==> src/rtl/complex_acc.sv <==
// Complex dot-product accumulator: captures the multiplier's product a fixed delay after each
// data_start, sums LEN captures with saturation and strobes the result out.
module complex_acc #(
    parameter int unsigned IN_W        = 8,
    parameter int unsigned ACC_W       = 12,
    parameter int unsigned LEN         = 4,
    parameter int unsigned CAPTURE_DLY = 7
) (
    input  logic                    CLK,
    input  logic                    RST,
    input  logic                    data_start,
    input  logic                    acc_clr,
    input  logic signed [IN_W-1:0]  product_real,
    input  logic signed [IN_W-1:0]  product_image,
    output logic signed [ACC_W-1:0] acc_real,
    output logic signed [ACC_W-1:0] acc_image,
    output logic                    acc_valid,
    output logic                    busy,
    output logic                    overflow
);

    localparam logic signed [ACC_W-1:0] AccMax  = {1'b0, {(ACC_W-1){1'b1}}};
    localparam logic signed [ACC_W-1:0] AccMin  = {1'b1, {(ACC_W-1){1'b0}}};
    localparam logic [7:0]              LastCnt = 8'(LEN - 1);
    localparam logic [3:0]              DlyLoad = 4'(CAPTURE_DLY - 1);

    typedef enum logic [0:0] {StIdle, StWait} state_e;

    state_e                  state_q, state_d;
    logic [3:0]              dly_q, dly_d;
    logic [7:0]              cnt_q, cnt_d;
    logic signed [ACC_W-1:0] acc_r_q, acc_r_d;
    logic signed [ACC_W-1:0] acc_i_q, acc_i_d;
    logic                    ovf_q, ovf_d;
    logic signed [ACC_W-1:0] out_r_q, out_r_d;
    logic signed [ACC_W-1:0] out_i_q, out_i_d;
    logic                    out_ovf_q, out_ovf_d;
    logic                    valid_q, valid_d;

    logic [ACC_W:0]          sum_r, sum_i;
    logic                    clamp_r, clamp_i;
    logic signed [ACC_W-1:0] sat_r, sat_i;
    logic                    capture;

    // One guard bit above ACC_W; a disagreement with the MSB means the sum left the range.
    always_comb begin
        sum_r   = {acc_r_q[ACC_W-1], acc_r_q}
                + {{(ACC_W+1-IN_W){product_real[IN_W-1]}}, product_real};
        sum_i   = {acc_i_q[ACC_W-1], acc_i_q}
                + {{(ACC_W+1-IN_W){product_image[IN_W-1]}}, product_image};
        clamp_r = sum_r[ACC_W] ^ sum_r[ACC_W-1];
        clamp_i = sum_i[ACC_W] ^ sum_i[ACC_W-1];
        sat_r   = clamp_r ? (sum_r[ACC_W] ? AccMin : AccMax) : sum_r[ACC_W-1:0];
        sat_i   = clamp_i ? (sum_i[ACC_W] ? AccMin : AccMax) : sum_i[ACC_W-1:0];
    end

    assign capture = (state_q == StWait) && (dly_q == 4'd0);

    always_comb begin
        state_d   = state_q;
        dly_d     = dly_q;
        cnt_d     = cnt_q;
        acc_r_d   = acc_r_q;
        acc_i_d   = acc_i_q;
        ovf_d     = ovf_q;
        out_r_d   = out_r_q;
        out_i_d   = out_i_q;
        out_ovf_d = out_ovf_q;
        valid_d   = 1'b0;

        if (capture) begin
            if (acc_clr) begin
                // Clear wins over the capture: the product is dropped with the partial sum.
                acc_r_d = '0;
                acc_i_d = '0;
                cnt_d   = '0;
                ovf_d   = 1'b0;
            end else if (cnt_q == LastCnt) begin
                out_r_d   = sat_r;
                out_i_d   = sat_i;
                out_ovf_d = ovf_q | clamp_r | clamp_i;
                valid_d   = 1'b1;
                acc_r_d   = '0;
                acc_i_d   = '0;
                cnt_d     = '0;
                ovf_d     = 1'b0;
            end else begin
                acc_r_d = sat_r;
                acc_i_d = sat_i;
                cnt_d   = cnt_q + 8'd1;
                ovf_d   = ovf_q | clamp_r | clamp_i;
            end
            if (data_start) begin
                state_d = StWait;
                dly_d   = DlyLoad;
            end else begin
                state_d = StIdle;
            end
        end else begin
            if (acc_clr) begin
                acc_r_d = '0;
                acc_i_d = '0;
                cnt_d   = '0;
                ovf_d   = 1'b0;
            end
            // A start while waiting restarts the upstream, so the pending capture is abandoned.
            if (data_start) begin
                state_d = StWait;
                dly_d   = DlyLoad;
            end else if (state_q == StWait) begin
                dly_d = dly_q - 4'd1;
            end
        end
    end

    always_ff @(posedge CLK) begin
        if (RST) begin
            state_q   <= StIdle;
            dly_q     <= '0;
            cnt_q     <= '0;
            acc_r_q   <= '0;
            acc_i_q   <= '0;
            ovf_q     <= 1'b0;
            out_r_q   <= '0;
            out_i_q   <= '0;
            out_ovf_q <= 1'b0;
            valid_q   <= 1'b0;
        end else begin
            state_q   <= state_d;
            dly_q     <= dly_d;
            cnt_q     <= cnt_d;
            acc_r_q   <= acc_r_d;
            acc_i_q   <= acc_i_d;
            ovf_q     <= ovf_d;
            out_r_q   <= out_r_d;
            out_i_q   <= out_i_d;
            out_ovf_q <= out_ovf_d;
            valid_q   <= valid_d;
        end
    end

    assign acc_real  = out_r_q;
    assign acc_image = out_i_q;
    assign overflow  = out_ovf_q;
    assign acc_valid = valid_q;
    assign busy      = (state_q == StWait);

endmodule
==> config.mk <==
export PLATFORM = ihp-sg13g2
export DESIGN_NAME = complex_acc
export DESIGN_NICKNAME = d
export VERILOG_FILES = /design/src/rtl/complex_acc.sv
export SDC_FILE = /design/constraint.sdc
export NUM_CORES = 1
export LEC_CHECK = 0
export BUFFER_PORTS_ARGS = -buffer_cell sg13g2_buf_2
export CAP_MARGIN = 40
export CORE_MARGIN = 22
export CORE_UTILIZATION = 28
export CTS_BUF_LIST = sg13g2_buf_16
export DETAILED_ROUTE_END_ITERATION = 7
export GPL_TIMING_DRIVEN = 1
export SETUP_SLACK_MARGIN = 0.4
export SLEW_MARGIN = 20
export SYNTH_ARGS = -nofsm -noshare
export SYNTH_HDL_FRONTEND = slang
export SYNTH_SLANG_ARGS = --single-unit
==> constraint.sdc <==
create_clock -name CLK -period 3.05 [get_ports CLK]
set_input_delay 0.1525 -clock CLK [delete_from_list [all_inputs] [get_ports CLK]]
set_output_delay 0.1525 -clock CLK [all_outputs]
set_load 0.005 [all_outputs]
==> results of run 1 <==
registers in the layout, indices dropped and copies added (netlist names):
| signal | count |
|---|---|
| cnt_q | 8 |
| acc_image | 12 |
| acc_r_q | 12 |
| dly_q | 4 |
| acc_i_q | 12 |
| busy | 1 |
| acc_valid | 1 |
| overflow | 1 |
| acc_real | 12 |
| ovf_q | 1 |
routing by layer:
| metal | global-route usage [%] | vias up |
|---|---|---|
| Metal2 | 12.0 | 1601 |
| Metal4 | 0 | 0 |
| Metal1 | - | 1948 |
| Metal5 | 0 | - |
| Metal3 | 7.70 | 63 |
cells in the mapped netlist, types with 7 or more instances:
library cell	n
nand3b_1	8
nor3_1	24
a22oi_1	23
buf_1	21
nor2_1	66
dfrbpq_1	64
buf_2	7
a21oi_1	33
nand3_1	13
inv_1	25
or3_1	8
nand2_1	45
o21ai_1	53
xor2_1	10
xnor2_1	21
a221oi_1	7
or2_1	10
nor2b_1	10
nand2b_1	12
how the worst max path moves through the flow:
| stage | startpoint | end | slack [ns] | cells past startpoint |
|---|---|---|---|---|
| 5_1_grt | dly_q[2] | acc_image[10] | 0.85 | 9 |
| 3_5_place_dp | dly_q[2] | acc_real[11] | 1.08 | 9 |
| 6_report | dly_q[2] | acc_image[10] | 1.03 | 9 |
| 4_1_cts | dly_q[2] | acc_image[10] | 1.06 | 9 |
| 2_1_floorplan | acc_i_q[2] | acc_image[10] | 1.66 | 11 |
| 3_3_place_gp | dly_q[2] | acc_image[8] | 1.15 | 9 |
layout make-up:
| cell class | count | area [um2] |
|---|---|---|
| tie | 64 | 464 |
| timing repair buffer | 74 | 637 |
| sequential | 64 | 3140 |
| inverter | 25 | 136 |
| fill | 1702 | 16900 |
| multi-input combinational | 378 | 3660 |
| clock buffer | 17 | 771 |
logic make-up (layout without fill, tap and decap cells):
group	after synthesis	in the layout	synth area share, %
AND/OR/NAND/NOR	222	222	26.5
AO/OA/AOI/OAI	122	122	16.4
flip-flops	64	64	42.7
buffers and inverters	62	116	7.31
XOR/XNOR	31	31	6.13
multiplexers	3	3	0.766
other	1	64	0.0989
worst register-to-register path, stage by stage (launching register included):
cell and delay [ns]:
dfrbpq_1 0.20, nor2_1 0.15, nand4_1 0.30, or2_1 0.20, nor3_1 0.32, buf_1 0.24, buf_8 0.12, buf_1 0.16
o21ai_1 0.09, a21oi_1 0.09
power groups by stage:
| stage | sequential, mW | clock, mW | combinational (mW) |
|---|---|---|---|
| global route | 1.16 | 1.16 | 0.134 |
| detailed placement | 1.17 | 0 | 0.116 |
| floorplan | 1.16 | 0 | 0.0880 |
| global placement | 1.17 | 0 | 0.116 |
| CTS | 1.16 | 1.12 | 0.117 |
| finish | 1.16 | 1.11 | 0.119 |
through the flow:
stage	hold WS, ns	instances	util, %	cell area, um2	setup WS [ns]
after floorplan	0.211	568	-	7800	1.66
after global placement	0.301	605	31.3	8040	1.15
after detailed placement	0.304	605	31.3	8040	1.08
after CTS	0.0984	622	34.3	8810	1.06
after global routing	0.0995	622	34.3	8810	0.852
final	0.113	622	34.3	8810	1.03
==> impl_metrics.json, run 1 <==
{
  "ys_top_cells_by_area": "dfrbpq_1 (43%), o21ai_1 (6.5%), nor2_1 (6.5%)",
  "worst_path_max_delay_cell": "nor3_1",
  "grt_pass1_vias": 3619,
  "yosys.area.top_type_share_pct": 42.7,
  "violations": "max-fanout violations",
  "seq_area_frac_synth_pct": 42.7,
  "powerDensity_nw_per_um2": 270,
  "cts_sinks": 64,
  "clk_pin_slew_ns": 0.02,
  "metal3_length_mm": 6.63,
  "fin_skew_ns": 0.0111,
  "start_util_pct": 28.6,
  "wl_per_cell_um": 23.5,
  "worst_setup_path_end_kind": "flop",
  "grt-ovfl-total": 0,
  "core_um2": 25700,
  "crit_path_cell_trace": "nor2_1 > nand4_1 > or2_1 > nor3_1 > buf_1 > buf_8 > buf_1 > o21ai_1 > a21oi_1",
  "status": "complete, but fails checks",
  "whs_path_depth": 2,
  "rr_startpoint": "dly_q[2]",
  "routed-wl-metal4_um": 285,
  "ioPinCount": 47,
  "final_common_cell": "nor2_1",
  "dieHeight_um": 206,
  "drv_fanout": 1,
  "clkLatencyLatePin_ns": 0.22,
  "placement_rows": 42,
  "routed_wl_mm": 14.6,
  "critPathMostFrequentCell": "buf_1",
  "finalSetupTns_ns": 0,
  "syn_area_um2": 7340,
  "top_layer": "Metal4",
  "die_w_um": 206,
  "fmax_ghz": 0.496,
  "cts_max_path_buffers": 2,
  "synth_top_area_cell": "dfrbpq_1",
  "worst_pin_slew_ns": 0.606,
  "critical_path_arrival_ns": 2.09,
  "hpwlAfterDp_mm": 11.4,
  "post-route-period-util_pct": 66.1,
  "drtAntennaViolNets": 0,
  "required_ns": 3.12,
  "ir_worst_vdd_v": 0.00363,
  "finalMaxSlewViolations": 0,
  "netSwitchingPower_mw": 0.386,
  "nWellTaps": 0,
  "vias": 3612,
  "ys_types": 35,
  "p_sw_share_pct": 16.2,
  "synth_area_per_cell_um2": 14.5,
  "hp-start": "data_start",
  "final_cell_mix": "nor2_1 (66), dfrbpq_1 (64), tiehi (64)",
  "grt_util_all_layers_pct": 4.79,
  "r2r_setup_slack_ns": 1.03,
  "cts_buffers": 17,
  "maxSlewHeadroom_pct": 75.9,
  "cp_max_fo": 8,
  "holdPathEnd": "dly_q[3]",
  "leakage_nw": 1090,
  "dr.pass1.iters": 4,
  "rr_endpoint": "acc_image[10]",
  "die-area_um2": 42400,
  "grt_pass1_wl_mm": 23.1,
  "numPortBuffers": 46,
  "worstSetupPathType": "flop to flop",
  "antenna_found_initial": 0,
  "hold_path.class": "input pin to flop",
  "ff2ff_path_depth": 9,
  "finalHoldViolCount": 0,
  "postCtsHoldBufs": 0,
  "p_total_mw": 2.38,
  "nets": 644,
  "antenna_cells": 0,
  "tritoncts": "done",
  "vias_per_cell": 5.81,
  "critPathBufInv": 3,
  "grt_max_degree": 17,
  "drv_cap": 0,
  "postCtsSetupRepairBufs": 0,
  "setup_viol": 0,
  "drive_gt1_share_pct": 11.4,
  "metal2_length_mm": 7.72,
  "ys_seq_elements": 64,
  "clock_power_share_pct": 46.4,
  "p_seq_share_pct": 48.6,
  "drtIter0Drc": 137,
  "drc_errors": 0,
  "cp_slowest_stage_delay_ns": 0.32,
  "htreeDepth": 4,
  "combPwrFrac_pct": 5.0,
  "cpLargestDelayFamily": "simple AND/OR/NAND/NOR gates",
  "rsz0062_at_grt": "false",
  "yosys_warnings": 1,
  "cts_resized": 0,
  "synthToLayoutAreaGrowth_pct": 19.9,
  "cts_root_buf": "buf_16",
  "synth_ff_type": "dfrbpq_1",
  "start_kind": "flop",
  "gp_congestion": 0.495,
  "power.internal_mw": 1.99,
  "period_needed_ns": 2.02,
  "synthCells": 505
}
No activity file was read; power rests on OpenSTA's default activity.
==> run 2, diff against run 1 <==
Clock period 3.05 ns to 2.05 ns, I/O delays scaled along.
==> impl_metrics.json, run 2 (synthesis gave the netlist of run 1 again) <==
{
  "final_common_cell": "nor2_1",
  "tritoncts": "done",
  "clk_pin_slew_ns": 0.02,
  "finalSetupTns_ns": 0,
  "vias_per_cell": 5.74,
  "clkLatencyLatePin_ns": 0.22,
  "die_w_um": 206,
  "dieHeight_um": 206,
  "grt_pass1_wl_mm": 23.0,
  "drv_cap": 0,
  "cts_root_buf": "buf_16",
  "routed_wl_mm": 14.8,
  "htreeDepth": 4,
  "grt_pass1_vias": 3727,
  "antenna_cells": 0,
  "cts_sinks": 64,
  "hold_path.class": "input pin to flop",
  "hpwlAfterDp_mm": 11.4,
  "nets": 671,
  "finalHoldViolCount": 0,
  "finalMaxSlewViolations": 0,
  "ir_worst_vdd_v": 0.00582,
  "nWellTaps": 0,
  "die-area_um2": 42400,
  "worst_pin_slew_ns": 0.392,
  "cts_buffers": 17,
  "cts_max_path_buffers": 2,
  "worst_setup_path_end_kind": "flop",
  "maxSlewHeadroom_pct": 84.4,
  "numPortBuffers": 46,
  "drv_fanout": 1,
  "grt_max_degree": 17,
  "vias": 3728,
  "cp_max_fo": 7,
  "fmax_ghz": 0.645,
  "postCtsHoldBufs": 0,
  "start_util_pct": 28.6,
  "antenna_found_initial": 0,
  "ioPinCount": 47,
  "grt_util_all_layers_pct": 4.76,
  "start_kind": "flop",
  "setup_viol": 0,
  "drc_errors": 0,
  "dr.pass1.iters": 4,
  "drtIter0Drc": 197,
  "wl_per_cell_um": 22.8,
  "fin_skew_ns": 0.0126,
  "synthToLayoutAreaGrowth_pct": 23.6,
  "critical_path_arrival_ns": 1.64,
  "leakage_nw": 1080,
  "drtAntennaViolNets": 0,
  "violations": "max-fanout violations",
  "core_um2": 25700,
  "final_cell_mix": "nor2_1 (65), tiehi (64), buf_2 (59)",
  "rsz0062_at_grt": "true",
  "period_needed_ns": 1.55,
  "drive_gt1_share_pct": 14.6,
  "grt-ovfl-total": 0,
  "required_ns": 2.14,
  "n_fill_cell": 1713,
  "p_total_mw": 3.54,
  "worstSetupPathType": "flop to flop",
  "post-route-period-util_pct": 75.7,
  "status": "complete, but fails checks",
  "placement_rows": 42,
  "powerDensity_nw_per_um2": 390,
  "gp_congestion": 0.491
}
[run 2: repair_timing]
action	4_1_cts	5_1_grt
setup buffers	7	14
setup endpoints to repair	34	48
resized for setup	2	20
pin swaps	3	19
[run 2: metal layers]
metal	wire, um	global-route usage [%]	vias to the layer above
Metal5	4	0	-
Metal4	353	0	2
Metal3	6730	7.93	75
Metal2	7690	11.5	1653
Metal1	-	-	1998
[run 2: worst paths after layout]
kind	start	end	slack, ns	cells after the start
setup reg to reg	acc_r_q[1]	acc_real[8]	0.50	10
hold / removal	data_start	dly_q[0]	0.04	2
setup / recovery	acc_r_q[1]	acc_real[8]	0.50	10
hold reg to reg	acc_image[11]	acc_image[11]	0.29	2
[run 2: where the power goes]
part	total, mW	switching, mW	internal (mW)
combinational	0.183	0.114	0.0689
clock	1.63	0.439	1.19
sequential	1.72	0.0102	1.71
[run 2: stage by stage]
| step | instance area, um2 | util [%] | std cells | worst slack (ns) | hold slack [ns] |
|---|---|---|---|---|---|
| finish | 9080 | 35.4 | 649 | 0.499 | 0.0445 |
| global route | 9080 | 35.4 | 649 | 0.375 | 0.0250 |
| CTS | 8890 | 34.6 | 635 | 0.405 | 0.0245 |
| detailed placement | 8070 | 31.4 | 611 | 0.212 | 0.276 |
| global placement | 8070 | 31.4 | 611 | 0.275 | 0.271 |
| floorplan | 7800 | - | 568 | 0.664 | 0.161 |
[run 2: final cells by class]
class | instances | area, um2 | share of cell area (%)
multi-input cells | 378 | 3680 | 40.5
flip-flops and latches | 64 | 3150 | 34.7
repair buffers | 101 | 880 | 9.69
clock buffers | 17 | 771 | 8.49
tie cells | 64 | 464 | 5.12
inverters | 25 | 136 | 1.50
[run 2: critical path, stage by stage (launching register included)]
cell,delay [ns]
dfrbpq_2,0.20
a22oi_1,0.10
nor3_2,0.10
a22oi_1,0.13
o21ai_1,0.25
buf_2,0.19
buf_1,0.09
or4_1,0.07
nand4_1,0.13
nor3_1,0.11
nor3_1,0.06
==> run 3, diff against run 2 <==
Clock period 2.05 ns to 1.55 ns, I/O delays scaled along.
==> impl_metrics.json, run 3 (synthesis gave the netlist of run 1 again) <==
{
  "final_cell_mix": "buf_1 (75), buf_2 (68), tiehi (64)",
  "finalSetupTns_ns": 0,
  "cp-endpoint": "acc_real[0]",
  "dieHeight_um": 206,
  "leakage_nw": 1040,
  "start_kind": "flop",
  "placement_rows": 42,
  "drive_gt1_share_pct": 23.2,
  "ff2ff_path_depth": 12,
  "antenna_cells": 0,
  "drtAntennaViolNets": 0,
  "nets": 726,
  "routed_wl_mm": 16.5,
  "dr.pass1.iters": 4,
  "clk_pin_slew_ns": 0.02,
  "cts_buffers": 17,
  "die_w_um": 206,
  "vias": 4047,
  "htreeDepth": 4,
  "grt_util_all_layers_pct": 5.26,
  "status": "complete, but fails checks",
  "wl_per_cell_um": 23.0,
  "nWellTaps": 0,
  "finalHoldViolCount": 0,
  "rr_startpoint": "acc_r_q[1]",
  "drv_fanout": 1,
  "grt_pass1_wl_mm": 25.2,
  "rr_endpoint": "acc_real[0]",
  "metal3_usage_pct": 8.68,
  "final_common_cell": "buf_1",
  "ioPinCount": 47,
  "grt_max_degree": 17,
  "busiest_layer": "Metal2",
  "cts_max_path_buffers": 2,
  "post-route-util_pct": 38.7,
  "hpwlAfterDp_mm": 11.9,
  "violations": "max-fanout violations",
  "die-area_um2": 42400,
  "postCtsHoldBufs": 0,
  "drv_cap": 0,
  "ir_worst_vdd_v": 0.0140,
  "drc_errors": 0,
  "hold_path.class": "input pin to flop",
  "synthToLayoutAreaGrowth_pct": 35.4,
  "powerDensity_nw_per_um2": 487,
  "setup_viol": 0,
  "finalMaxSlewViolations": 0,
  "cts_root_buf": "buf_16",
  "grt_pass1_vias": 4089,
  "period_needed_ns": 1.46,
  "tritoncts": "done",
  "antenna_found_initial": 0,
  "start_util_pct": 28.6,
  "fmax_ghz": 0.684,
  "use_metal2_pct": 12.8,
  "vias_per_cell": 5.63,
  "fin_skew_ns": 0.00741,
  "whs_ns": 0.0293,
  "gp_congestion": 0.500,
  "n_fill_cell": 1652,
  "worstSetupPathType": "flop to flop",
  "worst_setup_path_end_kind": "flop",
  "grt-ovfl-total": 0,
  "post-route-period-util_pct": 94.4,
  "drtIter0Drc": 206,
  "numPortBuffers": 46,
  "cts_sinks": 64,
  "metal4_usage_pct": 0.0525,
  "required_ns": 1.64,
  "worst_pin_slew_ns": 0.404,
  "rsz0062_at_grt": "true",
  "cp-startpoint": "acc_r_q[1]",
  "clkLatencyLatePin_ns": 0.22,
  "critical_path_arrival_ns": 1.55,
  "core_um2": 25700,
  "maxSlewHeadroom_pct": 83.9,
  "r2r_setup_slack_ns": 0.09,
  "cp_max_fo": 5
}
-- run 3: worst min path at each step --
stage          startpoint    endpoint  depth (start not counted)
2_1_floorplan  data_start    dly_q[0]                          1
3_3_place_gp          RST  acc_r_q[3]                          2
3_5_place_dp   data_start    dly_q[3]                          2
4_1_cts        data_start    dly_q[0]                          2
5_1_grt        data_start    dly_q[0]                          2
6_report              RST  acc_r_q[3]                          2
-- run 3: routing by layer --
layer | wire (um) | vias to the layer above
Metal5 | 0 | -
Metal4 | 557 | 0
Metal3 | 7210 | 96
Metal2 | 8750 | 1808
Metal1 | - | 2143
-- run 3: where the power goes --
part           internal [mW]  total, mW  switching (mW)
Clock                   1.61       2.28           0.669
Combinational          0.113      0.285           0.172
Sequential              2.26       2.28          0.0127
-- run 3: stage by stage --
stage	power, mW	instances	cell area [um2]	setup slack (ns)
final	4.84	719	9940	0.0870
after global routing	4.99	719	9940	-0.0197
after CTS	4.85	705	9620	0.130
after detailed placement	2.54	629	8300	-0.0433
after global placement	2.53	629	8300	0.0133
after floorplan	2.47	568	7910	0.198
-- run 3: final cells by class --
cell class | instances | area, um2 | area share, %
multi-input combinational | 378 | 3900 | 39.2
clock buffer | 17 | 771 | 7.75
tie | 64 | 464 | 4.67
clock inverter | 15 | 81.6 | 0.821
inverter | 25 | 147 | 1.48
sequential | 64 | 3150 | 31.7
timing repair buffer | 156 | 1430 | 14.4
-- run 3: critical path: stages, from the launching register on --
cell and delay (ns):
dfrbpq_2 0.18, buf_1 0.08, nor2_2 0.05, nor3_2 0.10, a22oi_1 0.11, o21ai_1 0.11
buf_2 0.13, nand4_1 0.17, buf_2 0.14, o21ai_1 0.06, buf_2 0.11, nor2_2 0.03
nor3_2 0.07
-- run 3: timing repair --
action	in CTS	in global routing
setup buffers	44	14
gates cloned	0	0
pin swaps	39	51
resized for setup	29	49
setup endpoints to repair	53	55
